--- src/rtl/ex_mem_wb_pipeline.sv ---
// ex_mem_wb_pipeline
//   EX/MEM and MEM/WB pipeline registers of the 5-stage MIPS core together
//   with the data-memory access controller. A load or store held in the
//   EX/MEM slot raises dmem_req. The upstream stages stay frozen (mem_stall)
//   until dmem_ack arrives, and bubbles are fed into MEM/WB meanwhile.
//
//   Optional feature macro: DMEM_TIMEOUT_EN
//     defined   - an access still waiting when the wait counter reaches
//                 TIMEOUT is aborted, and the sticky dmem_err flag is set.
//     undefined - accesses wait indefinitely and dmem_err is tied to 0.
//
//   Handshake: dmem_req/dmem_ack form a strict valid/ready pair. dmem_req
//   and the address/data/we fields stay stable from the first request cycle
//   until (and including) the cycle where dmem_ack is high. The access
//   completes on the edge that ends the ack cycle, and dmem_rdata is
//   captured only in that cycle.
//
//   fsm_state and wait_count expose the controller state for observation.

module ex_mem_wb_pipeline #(
    parameter int DATA_W  = 32,
    parameter int REG_AW  = 5,
    parameter int TIMEOUT = 15
) (
    input  logic              clk,
    input  logic              rst,
    input  logic              ex_valid,
    input  logic              flush_ex,
    input  logic              ex_RegWrite,
    input  logic              ex_MemRead,
    input  logic              ex_MemWrite,
    input  logic              ex_MemtoReg,
    input  logic [REG_AW-1:0] ex_Rd,
    input  logic [DATA_W-1:0] ex_alu_result,
    input  logic [DATA_W-1:0] ex_store_data,
    output logic              dmem_req,
    output logic              dmem_we,
    output logic [DATA_W-1:0] dmem_addr,
    output logic [DATA_W-1:0] dmem_wdata,
    input  logic              dmem_ack,
    input  logic [DATA_W-1:0] dmem_rdata,
    output logic              mem_stall,
    output logic              EX_MEM_RegWrite,
    output logic [REG_AW-1:0] EX_MEM_Rd,
    output logic [DATA_W-1:0] EX_MEM_result,
    output logic              MEM_WB_RegWrite,
    output logic [REG_AW-1:0] MEM_WB_Rd,
    output logic [DATA_W-1:0] MEM_WB_wdata,
    output logic              dmem_err,
    output logic              fsm_state,
    output logic [3:0]        wait_count
);

    localparam int CNT_W = 4;
    localparam logic [CNT_W-1:0] CNT_MAX     = '1;
    localparam logic [CNT_W-1:0] TIMEOUT_CNT = CNT_W'(TIMEOUT);
`ifdef DMEM_TIMEOUT_EN
    localparam logic TIMEOUT_ON = 1'b1;
`else
    localparam logic TIMEOUT_ON = 1'b0;
`endif

    typedef enum logic {
        ST_IDLE = 1'b0,
        ST_WAIT = 1'b1
    } state_t;

    state_t           state;
    state_t           state_next;
    logic [CNT_W-1:0] cnt;
    logic [CNT_W-1:0] cnt_next;
    logic             abort;

    // EX/MEM slot
    logic              em_valid;
    logic              em_regwrite;
    logic              em_memread;
    logic              em_memwrite;
    logic              em_memtoreg;
    logic [REG_AW-1:0] em_rd;
    logic [DATA_W-1:0] em_result;
    logic [DATA_W-1:0] em_store_data;

    // MEM/WB slot
    logic              mw_valid;
    logic              mw_regwrite;
    logic [REG_AW-1:0] mw_rd;
    logic [DATA_W-1:0] mw_wdata;

    logic memop;
    logic advance;
    logic ex_take;

    assign memop   = em_valid & (em_memread | em_memwrite);
    // An abort frees the slot in the same way as an ack, but with no data.
    assign mem_stall = memop & ~dmem_ack & ~abort;
    assign advance   = ~mem_stall;
    // flush_ex is only acted upon when the slot actually advances.
    assign ex_take   = ex_valid & ~flush_ex;

    assign dmem_req   = memop;
    assign dmem_we    = memop & em_memwrite;
    assign dmem_addr  = em_result;
    assign dmem_wdata = em_store_data;

    assign EX_MEM_RegWrite = em_valid & em_regwrite;
    assign EX_MEM_Rd       = em_rd;
    assign EX_MEM_result   = em_result;
    assign MEM_WB_RegWrite = mw_valid & mw_regwrite;
    assign MEM_WB_Rd       = mw_rd;
    assign MEM_WB_wdata    = mw_wdata;

    assign fsm_state  = state;
    assign wait_count = cnt;

    // Access controller state register and wait counter
    always_ff @(posedge clk or negedge rst) begin
        if (!rst) begin
            state <= ST_IDLE;
            cnt   <= '0;
        end else begin
            state <= state_next;
            cnt   <= cnt_next;
        end
    end

    // Next-state logic: enter WAIT on an unacknowledged access, leave on ack or timeout
    always_comb begin
        state_next = state;
        cnt_next   = cnt;
        abort      = 1'b0;
        case (state)
            ST_IDLE: begin
                if (memop && !dmem_ack) begin
                    state_next = ST_WAIT;
                    cnt_next   = '0;
                end
            end
            ST_WAIT: begin
                if (cnt != CNT_MAX) begin
                    cnt_next = cnt + 1'b1;
                end
                if (dmem_ack) begin
                    state_next = ST_IDLE;
                end else if (TIMEOUT_ON && memop && (cnt == TIMEOUT_CNT)) begin
                    abort      = 1'b1;
                    state_next = ST_IDLE;
                end
            end
            default: begin
                state_next = ST_IDLE;
            end
        endcase
    end

    // EX/MEM register: load EX (or a bubble) when advancing, hold while stalled
    always_ff @(posedge clk or negedge rst) begin
        if (!rst) begin
            em_valid      <= 1'b0;
            em_regwrite   <= 1'b0;
            em_memread    <= 1'b0;
            em_memwrite   <= 1'b0;
            em_memtoreg   <= 1'b0;
            em_rd         <= '0;
            em_result     <= '0;
            em_store_data <= '0;
        end else if (advance) begin
            if (ex_take) begin
                em_valid      <= 1'b1;
                em_regwrite   <= ex_RegWrite;
                em_memread    <= ex_MemRead;
                em_memwrite   <= ex_MemWrite;
                em_memtoreg   <= ex_MemtoReg;
                em_rd         <= ex_Rd;
                em_result     <= ex_alu_result;
                em_store_data <= ex_store_data;
            end else begin
                em_valid      <= 1'b0;
                em_regwrite   <= 1'b0;
                em_memread    <= 1'b0;
                em_memwrite   <= 1'b0;
                em_memtoreg   <= 1'b0;
                em_rd         <= '0;
                em_result     <= '0;
                em_store_data <= '0;
            end
        end
    end

    // MEM/WB register: take the EX/MEM slot on a normal advance, otherwise a bubble
    always_ff @(posedge clk or negedge rst) begin
        if (!rst) begin
            mw_valid    <= 1'b0;
            mw_regwrite <= 1'b0;
            mw_rd       <= '0;
            mw_wdata    <= '0;
        end else if (advance && !abort && em_valid) begin
            mw_valid    <= 1'b1;
            mw_regwrite <= em_regwrite;
            mw_rd       <= em_rd;
            mw_wdata    <= em_memtoreg ? dmem_rdata : em_result;
        end else begin
            mw_valid    <= 1'b0;
            mw_regwrite <= 1'b0;
            mw_rd       <= '0;
            mw_wdata    <= '0;
        end
    end

`ifdef DMEM_TIMEOUT_EN
    logic err_q;

    // Sticky timeout flag, cleared only by reset
    always_ff @(posedge clk or negedge rst) begin
        if (!rst) begin
            err_q <= 1'b0;
        end else if (abort) begin
            err_q <= 1'b1;
        end
    end

    assign dmem_err = err_q;
`else
    assign dmem_err = 1'b0;
`endif

endmodule

--- config.mk ---
export PLATFORM = asap7
export DESIGN_NAME = ex_mem_wb_pipeline
export DESIGN_NICKNAME = d
export VERILOG_FILES = /design/src/rtl/ex_mem_wb_pipeline.sv
export SDC_FILE = /design/constraint.sdc
export NUM_CORES = 1
export LEC_CHECK = 0
export ABC_AREA = 1
export BUFFER_PORTS_ARGS = -buffer_cell BUFx2_ASAP7_75t_R
export CELL_PAD_IN_SITES_DETAIL_PLACEMENT = 1
export CELL_PAD_IN_SITES_GLOBAL_PLACEMENT = 2
export CORE_AREA = 1 1 18.7 18.9
export CORNER = BC
export DETAILED_ROUTE_END_ITERATION = 6
export DIE_AREA = 0 0 19.7 19.9
export GPL_ROUTABILITY_DRIVEN = 1
export MAX_ROUTING_LAYER = M5
export PLACE_DENSITY_LB_ADDON = 0.1
export REMOVE_ABC_BUFFERS = 1
export SYNTH_ARGS = -nofsm -noshare
export SYNTH_HDL_FRONTEND = slang
export SYNTH_SLANG_ARGS = --single-unit
export TNS_END_PERCENT = 50
--- constraint.sdc ---
# times in ps, capacitances in fF
create_clock -name clk -period 160 [get_ports clk]
set_input_delay 32 -clock clk [delete_from_list [all_inputs] [get_ports clk]]
set_output_delay 32 -clock clk [all_outputs]
set_load 1 [all_outputs]
# Word level (Yosys, flattened, before mapping)
# Index checks and enable logic that the tools add are counted.
[op_classes]
addsub = 1
eq_ne = 3
n_mux = 19
n_bitwise = 11
reduce_logical = 4
[ops]
columns = ["operator", "count"]
rows = [
  ["2-to-1 mux 32 bit", 4],
  ["2-to-1 mux 5 bit", 2],
  ["2-to-1 mux 1 bit", 9],
  ["2-to-1 mux 4 bit", 2],
  ["case mux 4 bit (2 select lines)", 1],
  ["AND 1 bit", 6],
  ["adder 4 x 1 -> 4 bit (second input constant)", 1],
  ["!= test 4 bit (second input constant)", 1],
  ["NOT 1 bit", 4],
  ["logical AND 1 bit", 2],
  ["!= test 2 x 1 -> 1 bit (second input constant)", 1],
  ["!= test 2 bit (second input constant)", 1],
  ["case mux 1 bit (2 select lines)", 1],
  ["AND reduction 2 bit", 1],
  ["zero test 1 bit", 1],
  ["OR 1 bit", 1],
]
[totals]
reg_bits = 118
output_inout_bits = 149
elab_cells = 52

# Longest topological paths before layout
# Gate-level depths: netlist of run 1.
[depth]
depth_word = 6
mapped_depth = 6
ltp_nobuf = 5

# Worst setup path after synthesis of run 1
# Ideal clock, no wire load.
[synth_path]
kind = "register -> register"
start = "register em_valid"
end = "register em_result[24] (netlist: EX_MEM_result[24])"
setup_time_ps = 14.7
arrival_ps = 156.2
t_required_ps = 145.3
path_slack_ps = -10.9
stages_incl_launch_ff = 7
synth_period_minus_slack_ps = 170.9
path_cell_list = "DFFASRHQNx1 > AOI21x1 > NAND2x2 > BUFx3 > BUFx6f > NOR2x1 > AO21x1"
[synth_between]
elab_chain_cells = 2
[synth_rtl]
columns = ["element", "line", "source"]
rows = [
  ["start: declaration", "75", "logic em_valid;"],
  ["start signal: assignment", "159", "em_valid <= 1'b0;"],
  ["start signal: assignment", "169", "em_valid <= 1'b1;"],
  ["start signal: assignment", "178", "em_valid <= 1'b0;"],
  ["AND 1 bit", "94", "assign memop = em_valid & (em_memread | em_memwrite);"],
  ["net dmem_req", "36", "output logic dmem_req,"],
  ["AND 1 bit", "96", "assign mem_stall = memop & ~dmem_ack & ~abort;"],
  ["end signal: assignment", "175", "em_result <= ex_alu_result;"],
  ["end: declaration", "81", "logic [DATA_W-1:0] em_result;"],
]
# The timed path passes the listed nets, and every way through them passes these cells.
# A chain may end at the register's enable or synchronous reset.

# Worst setup path in the final report of run 1
[layout_path]
start = "register em_valid"
end = "output mem_stall"
[layout_between]
elab_chain_cells = 2
[layout_rtl]
columns = ["element", "line", "source"]
rows = [
  ["AND 1 bit", "94", ""],
  ["AND 1 bit", "96", ""],
  ["end: declaration", "42", "output logic mem_stall,"],
]
# Every way passes these cells.

==> flow_summary.json, run 1 <==
{
  "worstRegToRegCells": 8,
  "holdPathEnd": "dmem_wdata[16]",
  "clk_latency_ps": 62,
  "layout_common_cells": "BUFx2 (256), BUFx3 (211), DFFASRHQNx1 (118), TIEHIx1 (118), INVx1 (111)",
  "diodes": 0,
  "rsz0062_at_grt": "yes",
  "synth_xor_area_frac": 0,
  "ys_ff_latch": 118,
  "grt_pass1_vias": 7382,
  "drt_iter0_drc": 90,
  "gp_congestion": 0.562,
  "clk_pin_slew_ps": 14,
  "hold_violations": 0,
  "grt_pass1_wl_um": 3680,
  "synthAdderAreaFrac": 0,
  "syn_inst": 657,
  "maxSlewViolCount": 0,
  "holdPathStages": 4,
  "max-vdd-ir-drop_mv": 6.03,
  "postPlaceCellArea_sq_um": 113,
  "syn_to_final_growth_pct": 60.7,
  "htreeDepth": 4,
  "drtAntennaViolNets": 0,
  "relSlewSlack": 0.759,
  "initial_core_util": 0.274,
  "r2r-end": "dmem_wdata[6]",
  "min_path_type": "primary input to flop",
  "cp-end-kind": "output port",
  "root_buffer": "BUFx4",
  "num-nets-final": 1330,
  "wl_per_cell_um": 1.85,
  "die-area_sq_um": 392,
  "status": "finished, violations left",
  "r2r_start": "em_valid",
  "cts_buffer_depth": 2,
  "post-route-util": 0.440,
  "critical-path-top-delay-family": "flip-flops",
  "synth_comb_area_leader": "simple AND/OR/NAND/NOR gates",
  "wl_um": 2530,
  "cpPeakStageDelay_ps": 46,
  "place_hpwl_um": 1770,
  "drive_above_1_share": 0.474,
  "syn_avg_cell_area_sq_um": 0.131,
  "routed.top_layer": "M5",
  "drc_errors": 0,
  "crit_slowest_cell": "DFFASRHQNx1",
  "grt_overflow": 0,
  "yosys-top-cells-area": "DFFASRHQNx1 (52%), NOR2x1 (11%), AO21x1 (11%)",
  "dp_cells": 1127,
  "failed_checks": "negative setup slack",
  "fin_area_sq_um": 138,
  "cp_cell_sequence": "AOI21x1, NAND2x2, BUFx6f, INVx4, BUFx6f",
  "p_leak_nw": 82.6,
  "synth_compound_area_frac": 0.117,
  "synthSimpleGateAreaFrac": 0.238,
  "setup_viol": 204,
  "min-delay-start": "ex_store_data[16]",
  "cellPowerDensity_nw_per_um2": 19700,
  "grt_start_max_net_pins": 43,
  "maxCapViolations": 0,
  "worstPathArrival_ps": 169,
  "yosysUniqueCellTypes": 18,
  "die_w_um": 19.7,
  "required_ps": 128,
  "cp_num_buf_inv": 3,
  "yosysWarnings": 1,
  "post-route-min-period_ps": 201,
  "via_count": 7521,
  "m4_length_um": 201,
  "num_io_pins": 259,
  "cts_tree": "built",
  "grt_usage": 0.0978,
  "fin_crit_sh": 1.25,
  "async_flop_share": 1.00,
  "layout.cells.non_filler": 1365,
  "wl_m3_um": 1150,
  "final_common_cell": "BUFx2",
  "critical_path.startpoint_type": "flop",
  "die_h_um": 19.9,
  "wl_m2_um": 1040,
  "rows": 66,
  "viasPerCell": 5.51,
  "syn_area_sq_um": 86.2,
  "synth_top_flop_cell": "DFFASRHQNx1",
  "port-buffer-count": 257,
  "tightest_slew_ps": 77.2,
  "first_pass_iters": 4,
  "synth_top_area_frac": 0.519,
  "skew_ps": 4.44,
  "clock_sinks": 118,
  "core-area_sq_um": 315,
  "cts_inserted_buffers": 17,
  "worstSetupPathType": "flop to output port",
  "path_max_fanout": 2,
  "yosys.area.top_type": "DFFASRHQNx1",
  "fin_ws_ps": -40.6,
  "ys_seq_area_frac": 0.519,
  "reg2reg_slack_ps": -24,
  "max_freq_mhz": 4980,
  "cp_common_cell": "BUFx6f"
}
==> routing by layer <==
| layer | track usage | vias to the layer above |
|---|---|---|
| M5 | 0.0255 | 0 |
| M3 | 0.143 | 358 |
| M2 | 0.169 | 4035 |
| M6 | - | 0 |
| M1 | - | 2991 |
| M4 | 0.0321 | 137 |
| M7 | - | - |
==> worst reg2reg max path, delay by kind of cell, from the launching register on <==
family / cells / stage delay, ps
flip-flops: 1 / 46
buffers and inverters: 4 / 69
AND/OR/NAND/NOR: 2 / 23
AO/OA/AOI/OAI: 2 / 32
==> cell type report <==
type / count / area, sq um
clock buffers: 20 / 3.95
clock inverters: 12 / 1.09
fillers: 2224 / 176
inverters: 118 / 5.29
multi-input cells: 345 / 31.1
flip-flops and latches: 118 / 44.7
well taps: 132 / 3.85
tie cells: 119 / 5.21
repair buffers: 501 / 43.2
==> cell usage after synthesis (all sizes together), types with 2 or more instances <==
cell,count
OAI21,2
BUF,74
INV,118
NOR2,110
AO22,2
AND2,35
AND3,79
AO21,107
NAND2,6
NAND3,2
DFFASRHQN,118
==> worst max-delay path by stage <==
stage	slack [ps]	startpoint	end	depth (start not counted)
floorplan	-190	em_valid	MEM_WB_wdata[0]	4
CTS	-42	em_memread	mem_stall	5
global route	-50	em_valid	mem_stall	5
detailed placement	4	em_valid	dmem_wdata[31]	6
global placement	5	em_memwrite	dmem_wdata[31]	6
finish	-41	em_valid	mem_stall	5
==> logic make-up (layout without fill, tap and decap cells) <==
kind of cell,count (synthesis),after routing
simple gates,232,232
compound gates,113,113
other cells,2,119
buf+inv,192,651
flops,118,118
==> through the flow <==
| stage | TNS [ps] | setup WS (ps) | total power (W) | hold WS [ps] |
|---|---|---|---|---|
| final | -1643 | -40.6 | 0.00273 | 2.85 |
| after detailed placement | 0 | 3.83 | 0.00130 | 35.2 |
| after CTS | -1569 | -41.9 | 0.00271 | 0.0229 |
| after global placement | 0 | 4.85 | 0.00129 | 35.0 |
| after floorplan | -18459 | -190 | 0.00107 | 15.1 |
| after global routing | -3068 | -49.9 | 0.00283 | 0.0687 |
==> flip-flops by register name (all words and copies together), names as in the netlist, 4 cells and up <==
signal and flops:
MEM_WB_wdata 32, EX_MEM_Rd 5, wait_count 4, EX_MEM_result 32, dmem_wdata 32, MEM_WB_Rd 5
==> where the power goes <==
| part | internal, W | switching, W | total (W) | leakage (nW) |
|---|---|---|---|---|
| logic | 0.000358 | 0.000290 | 0.000648 | 65.8 |
| registers | 0.000767 | 0.0000392 | 0.000806 | 12.3 |
| clock network | 0.000734 | 0.000541 | 0.00128 | 4.57 |
==> repair_timing <==
action                                  CTS  global route
hold endpoints to repair                118             6
endpoints found under the setup margin  114           233
hold buffers                            126             6
cloned                                    0            11
setup buffers                            36            29
pin swaps                                 4             3
gates resized for setup                 112            71
(Power assumes the default switching activity.)
==> run 2: changes to the inputs <==
- PLACE_DENSITY: default -> 0.77
- PLACE_DENSITY_LB_ADDON: 0.1 -> default
==> flow_summary.json, run 2 (same netlist as run 1, synthesis figures left out) <==
{
  "max-vdd-ir-drop_mv": 6.74,
  "gp_congestion": 0.577,
  "viasPerCell": 5.73,
  "cp-end-kind": "output port",
  "final_common_cell": "BUFx2",
  "drive_above_1_share": 0.459,
  "critical_path.startpoint_type": "flop",
  "cts_inserted_buffers": 17,
  "fin_crit_sh": 1.24,
  "initial_core_util": 0.274,
  "hold_violations": 0,
  "status": "finished, violations left",
  "die_h_um": 19.9,
  "pre_cts_slack_ps": 2.80,
  "htreeDepth": 4,
  "cts_buffer_depth": 2,
  "fin_area_sq_um": 135,
  "grt_overflow": 0,
  "rsz0062_at_grt": "yes",
  "required_ps": 128,
  "postPlaceCellArea_sq_um": 112,
  "grt_pass1_vias": 7438,
  "skew_ps": 3.18,
  "final-seq-area_sq_um": 44.7,
  "cellPowerDensity_nw_per_um2": 20300,
  "grt_start_max_net_pins": 43,
  "fin_ws_ps": -37.7,
  "post-route-min-period_ps": 198,
  "multiInputGateArea_sq_um": 30.9,
  "maxCapViolations": 0,
  "max_freq_mhz": 5060,
  "port-buffer-count": 257,
  "power.total_w": 0.00275,
  "clock_sinks": 118,
  "wl_um": 2530,
  "diodes": 0,
  "path_max_fanout": 2,
  "cts_tree": "built",
  "die_w_um": 19.7,
  "drt_iter0_drc": 112,
  "worstSetupPathType": "flop to output port",
  "wl_per_cell_um": 1.89,
  "place_hpwl_um": 1760,
  "relSlewSlack": 0.754,
  "tns_ps": -2067,
  "syn_to_final_growth_pct": 57.0,
  "num-nets-final": 1303,
  "worstPathArrival_ps": 166,
  "root_buffer": "BUFx4",
  "first_pass_iters": 3,
  "num-fill-cells": 2195,
  "die-area_sq_um": 392,
  "layout_common_cells": "BUFx2 (259), BUFx3 (191), DFFASRHQNx1 (118), TIEHIx1 (118), INVx1 (112)",
  "drtAntennaViolNets": 0,
  "whs_ps": 3.21,
  "failed_checks": "negative setup slack",
  "drc_errors": 0,
  "clk_pin_slew_ps": 13,
  "maxSlewViolCount": 0,
  "min_path_type": "primary input to flop",
  "setup_viol": 213,
  "num_io_pins": 259,
  "grt_pass1_wl_um": 3770,
  "clk_latency_ps": 62,
  "core-area_sq_um": 315,
  "tightest_slew_ps": 78.7,
  "p_leak_nw": 77.8,
  "via_count": 7669,
  "grt_usage": 0.0994,
  "rows": 66
}
run 2: changes by cell type in the layout (fill, tap and decap cells not counted), moves of 3 or more:
cell / before / now
BUFx4f: 4 / 0
BUFx4: 4 / 1
BUFx12f: 12 / 9
NOR2x1: 102 / 105
BUFx2: 256 / 259
NOR2x2: 8 / 5
BUFx3: 211 / 191
run 2: path summary, 6_finish.rpt:
path,slack [ps],endpoint,cells after the start,start
worst min register to register,50,MEM_WB_Rd[4],2,EX_MEM_Rd[4]
max in group asynchronous,122,MEM_WB_wdata[12],4,rst
min in group asynchronous,11,EX_MEM_result[0],4,rst
worst max-delay path,-38,mem_stall,5,em_valid
worst min-delay path,3,dmem_wdata[30],4,ex_store_data[30]
worst max register to register,-25,dmem_wdata[7],7,em_valid
run 2: report_power, final:
part           total (W)  internal [W]  switching (W)
Sequential      0.000805      0.000767      0.0000375
Clock            0.00130      0.000763       0.000542
Combinational   0.000638      0.000347       0.000290
run 2: area by class of cell:
| type | instances | share of cell area |
|---|---|---|
| clock buffers | 20 | 0.0301 |
| clock inverters | 12 | 0.00808 |
| inverters | 118 | 0.0390 |
| multi-input cells | 345 | 0.229 |
| flip-flops and latches | 118 | 0.331 |
| well taps | 132 | 0.0285 |
| tie cells | 119 | 0.0385 |
| repair buffers | 474 | 0.297 |
run 2: metal layers:
metal / part of all wire / wire length (um) / global-route usage
M6: 0 / 0 / -
M5: 0.057 / 144 / 0.0298
M4: 0.089 / 224 / 0.0299
M2: 0.39 / 982 / 0.167
M7: 0 / 0 / -
M3: 0.47 / 1180 / 0.148
run 2: critical path, cell delays in order, from the launching register on:
cell         delay [ps]
DFFASRHQNx1          45
AOI21x1              19
NAND2x2              10
BUFx6f               14
INVx4                 5
BUFx6f               11
run 2: through the flow:
stage,instances,utilization
after global placement,1120,0.356
after floorplan,700,-
after detailed placement,1120,0.356
final,1338,0.430
after CTS,1300,0.415
after global routing,1338,0.430
run 2: repair_timing:
item | 4_1_cts | 5_1_grt
setup buffers | 39 | 27
hold buffers | 109 | 9
resized for setup | 115 | 35
gates cloned | 0 | 3
endpoints found under the hold margin | 136 | 9
setup endpoints to repair | 120 | 238
pin swaps | 3 | 5
==> run 3: changes to the inputs <==
- ABC_AREA: 1 -> 0
- CORE_AREA: 1 1 18.7 18.9 -> 1 1 17.8 18
- DIE_AREA: 0 0 19.7 19.9 -> 0 0 18.8 19
- PLACE_DENSITY: 0.77 -> 0.76
==> flow_summary.json, run 3 <==
{
  "yosysUniqueCellTypes": 21,
  "syn_to_final_growth_pct": 70.0,
  "ys_ff_latch": 118,
  "cts_tree": "built",
  "post-route-util": 0.470,
  "holdPathStages": 4,
  "gp_congestion": 0.593,
  "rows": 62,
  "drive_above_1_share": 0.700,
  "hold_violations": 0,
  "worstRegToRegCells": 6,
  "cts_inserted_buffers": 17,
  "grt_overflow": 0,
  "wl_um": 2500,
  "first_pass_iters": 2,
  "drc_errors": 0,
  "place_hpwl_um": 1580,
  "tns_ps": -830,
  "initial_core_util": 0.277,
  "final_common_cell": "BUFx2",
  "yosysWarnings": 1,
  "maxCapViolations": 0,
  "failed_checks": "negative setup slack",
  "ys_seq_area_frac": 0.577,
  "pre_cts_slack_ps": 1.68,
  "yosys.area.top_type": "DFFASRHQNx1",
  "clock_sinks": 118,
  "cellPowerDensity_nw_per_um2": 21600,
  "synth_top_area_frac": 0.577,
  "die-area_sq_um": 357,
  "port-buffer-count": 257,
  "r2r-end": "EX_MEM_result[21]",
  "syn_avg_cell_area_sq_um": 0.156,
  "max_freq_mhz": 5250,
  "cp_common_cell": "BUFx6f",
  "clk_latency_ps": 63,
  "wl_per_cell_um": 2.01,
  "p_leak_nw": 71.4,
  "skew_ps": 5.02,
  "reg2reg_slack_ps": -14,
  "cpPeakStageDelay_ps": 43,
  "syn_inst": 496,
  "min-delay-start": "ex_store_data[10]",
  "diodes": 0,
  "status": "finished, violations left",
  "rsz0062_at_grt": "yes",
  "cp_cell_sequence": "AOI211x1, BUFx6f, BUFx6f",
  "relSlewSlack": 0.801,
  "grt_pass1_vias": 6925,
  "path_max_fanout": 2,
  "viasPerCell": 5.63,
  "worstPathArrival_ps": 158,
  "num_io_pins": 259,
  "fin_ws_ps": -30.5,
  "whs_ps": 3.90,
  "grt_usage": 0.107,
  "grt_start_max_net_pins": 33,
  "r2r_start": "em_memread",
  "synth_top_flop_cell": "DFFASRHQNx1",
  "cp-end-kind": "output port",
  "drtAntennaViolNets": 0,
  "max-vdd-ir-drop_mv": 8.06,
  "syn_area_sq_um": 77.5,
  "worstSetupPathType": "flop to output port",
  "layout_common_cells": "BUFx2 (339), BUFx3 (175), DFFASRHQNx1 (118), TIEHIx1 (118), INVx1 (81)",
  "via_count": 7015,
  "num-nets-final": 1221,
  "htreeDepth": 4,
  "drt_iter0_drc": 99,
  "holdPathEnd": "dmem_wdata[10]",
  "min_path_type": "primary input to flop",
  "cts_buffer_depth": 2,
  "clk_pin_slew_ps": 12,
  "async_flop_share": 1.00,
  "post-route-min-period_ps": 190,
  "required_ps": 128,
  "root_buffer": "BUFx4",
  "yosys-top-cells-area": "DFFASRHQNx1 (58%), AO22x2 (13%), AND2x2 (7.9%)",
  "tightest_slew_ps": 63.7,
  "crit_slowest_cell": "DFFASRHQNx1",
  "maxSlewViolCount": 0,
  "grt_pass1_wl_um": 3640,
  "synth_commonest_cells": "DFFASRHQNx1 (118), INVx1 (118), AND2x2 (70), AO22x2 (70), BUFx2 (50)",
  "critical_path.startpoint_type": "flop",
  "setup_viol": 147,
  "core-area_sq_um": 280,
  "die_w_um": 18.8,
  "die_h_um": 19,
  "fin_crit_sh": 1.19
}
==> run 3: repair_timing <==
item / CTS / global route
endpoints found under the setup margin: 99 / 198
gates cloned: 0 / 9
endpoints found under the hold margin: 126 / 1
setup buffers: 22 / 24
hold buffers: 203 / 1
resized for setup: 134 / 54
pin swaps: 2 / 4
==> run 3: per-layer routing <==
| metal | wire [um] | track usage | vias to the layer above | share of wire |
|---|---|---|---|---|
| M2 | 892 | 0.168 | 3788 | 0.36 |
| M6 | 0 | - | 0 | 0 |
| M3 | 1220 | 0.166 | 456 | 0.49 |
| M1 | - | - | 2628 | - |
| M7 | 0 | - | - | 0 |
| M5 | 124 | 0.0321 | 0 | 0.050 |
| M4 | 269 | 0.0390 | 143 | 0.11 |
==> run 3: worst max-delay path by stage <==
| stage | start | to | slack (ps) | depth (start not counted) |
|---|---|---|---|---|
| floorplan | em_valid | EX_MEM_Rd[0] | -327 | 3 |
| global placement | dmem_ack | EX_MEM_result[23] | 4 | 5 |
| detailed placement | dmem_ack | EX_MEM_result[11] | 2 | 5 |
| CTS | em_memwrite | mem_stall | -31 | 3 |
| global route | em_memread | mem_stall | -38 | 3 |
| finish | em_memread | mem_stall | -30 | 3 |
==> run 3: power breakdown <==
part           switching, W  internal [W]  leakage [nW]
registers         0.0000289      0.000772          12.3
logic              0.000274      0.000377          54.0
clock network      0.000484      0.000912          5.14
==> run 3: kinds of logic after synthesis <==
family	Yosys count	share of synthesized area
AOI/OAI and AO/OA	116	0.195
buffers and inverters	178	0.131
DFF	118	0.577
other	2	0.00113
and+or+nand+nor	82	0.0954
==> run 3: cell type report <==
cell class	count	area, sq um
clock buffers	27	5.21
clock inverters	4	0.335
fillers	1937	148
inverters	118	5.70
multi-input cells	199	22.9
flip-flops and latches	118	44.7
well taps	124	3.62
tie cells	119	5.21
repair buffers	538	44.1
==> run 3: stage by stage <==
step                      instances  area, sq um  total power, W
after detailed placement        958          103         0.00124
after global routing           1247          132         0.00294
after floorplan                 553         77.6         0.00104
final                          1247          132         0.00285
after CTS                      1214          127         0.00283
after global placement          958          103         0.00124
==> run 3: worst max-delay path, delay by kind of cell (launching register included) <==
kind,cells,cell delay [ps]
AOI/OAI and AO/OA,1,22
buffers and inverters,2,30
DFF,1,43
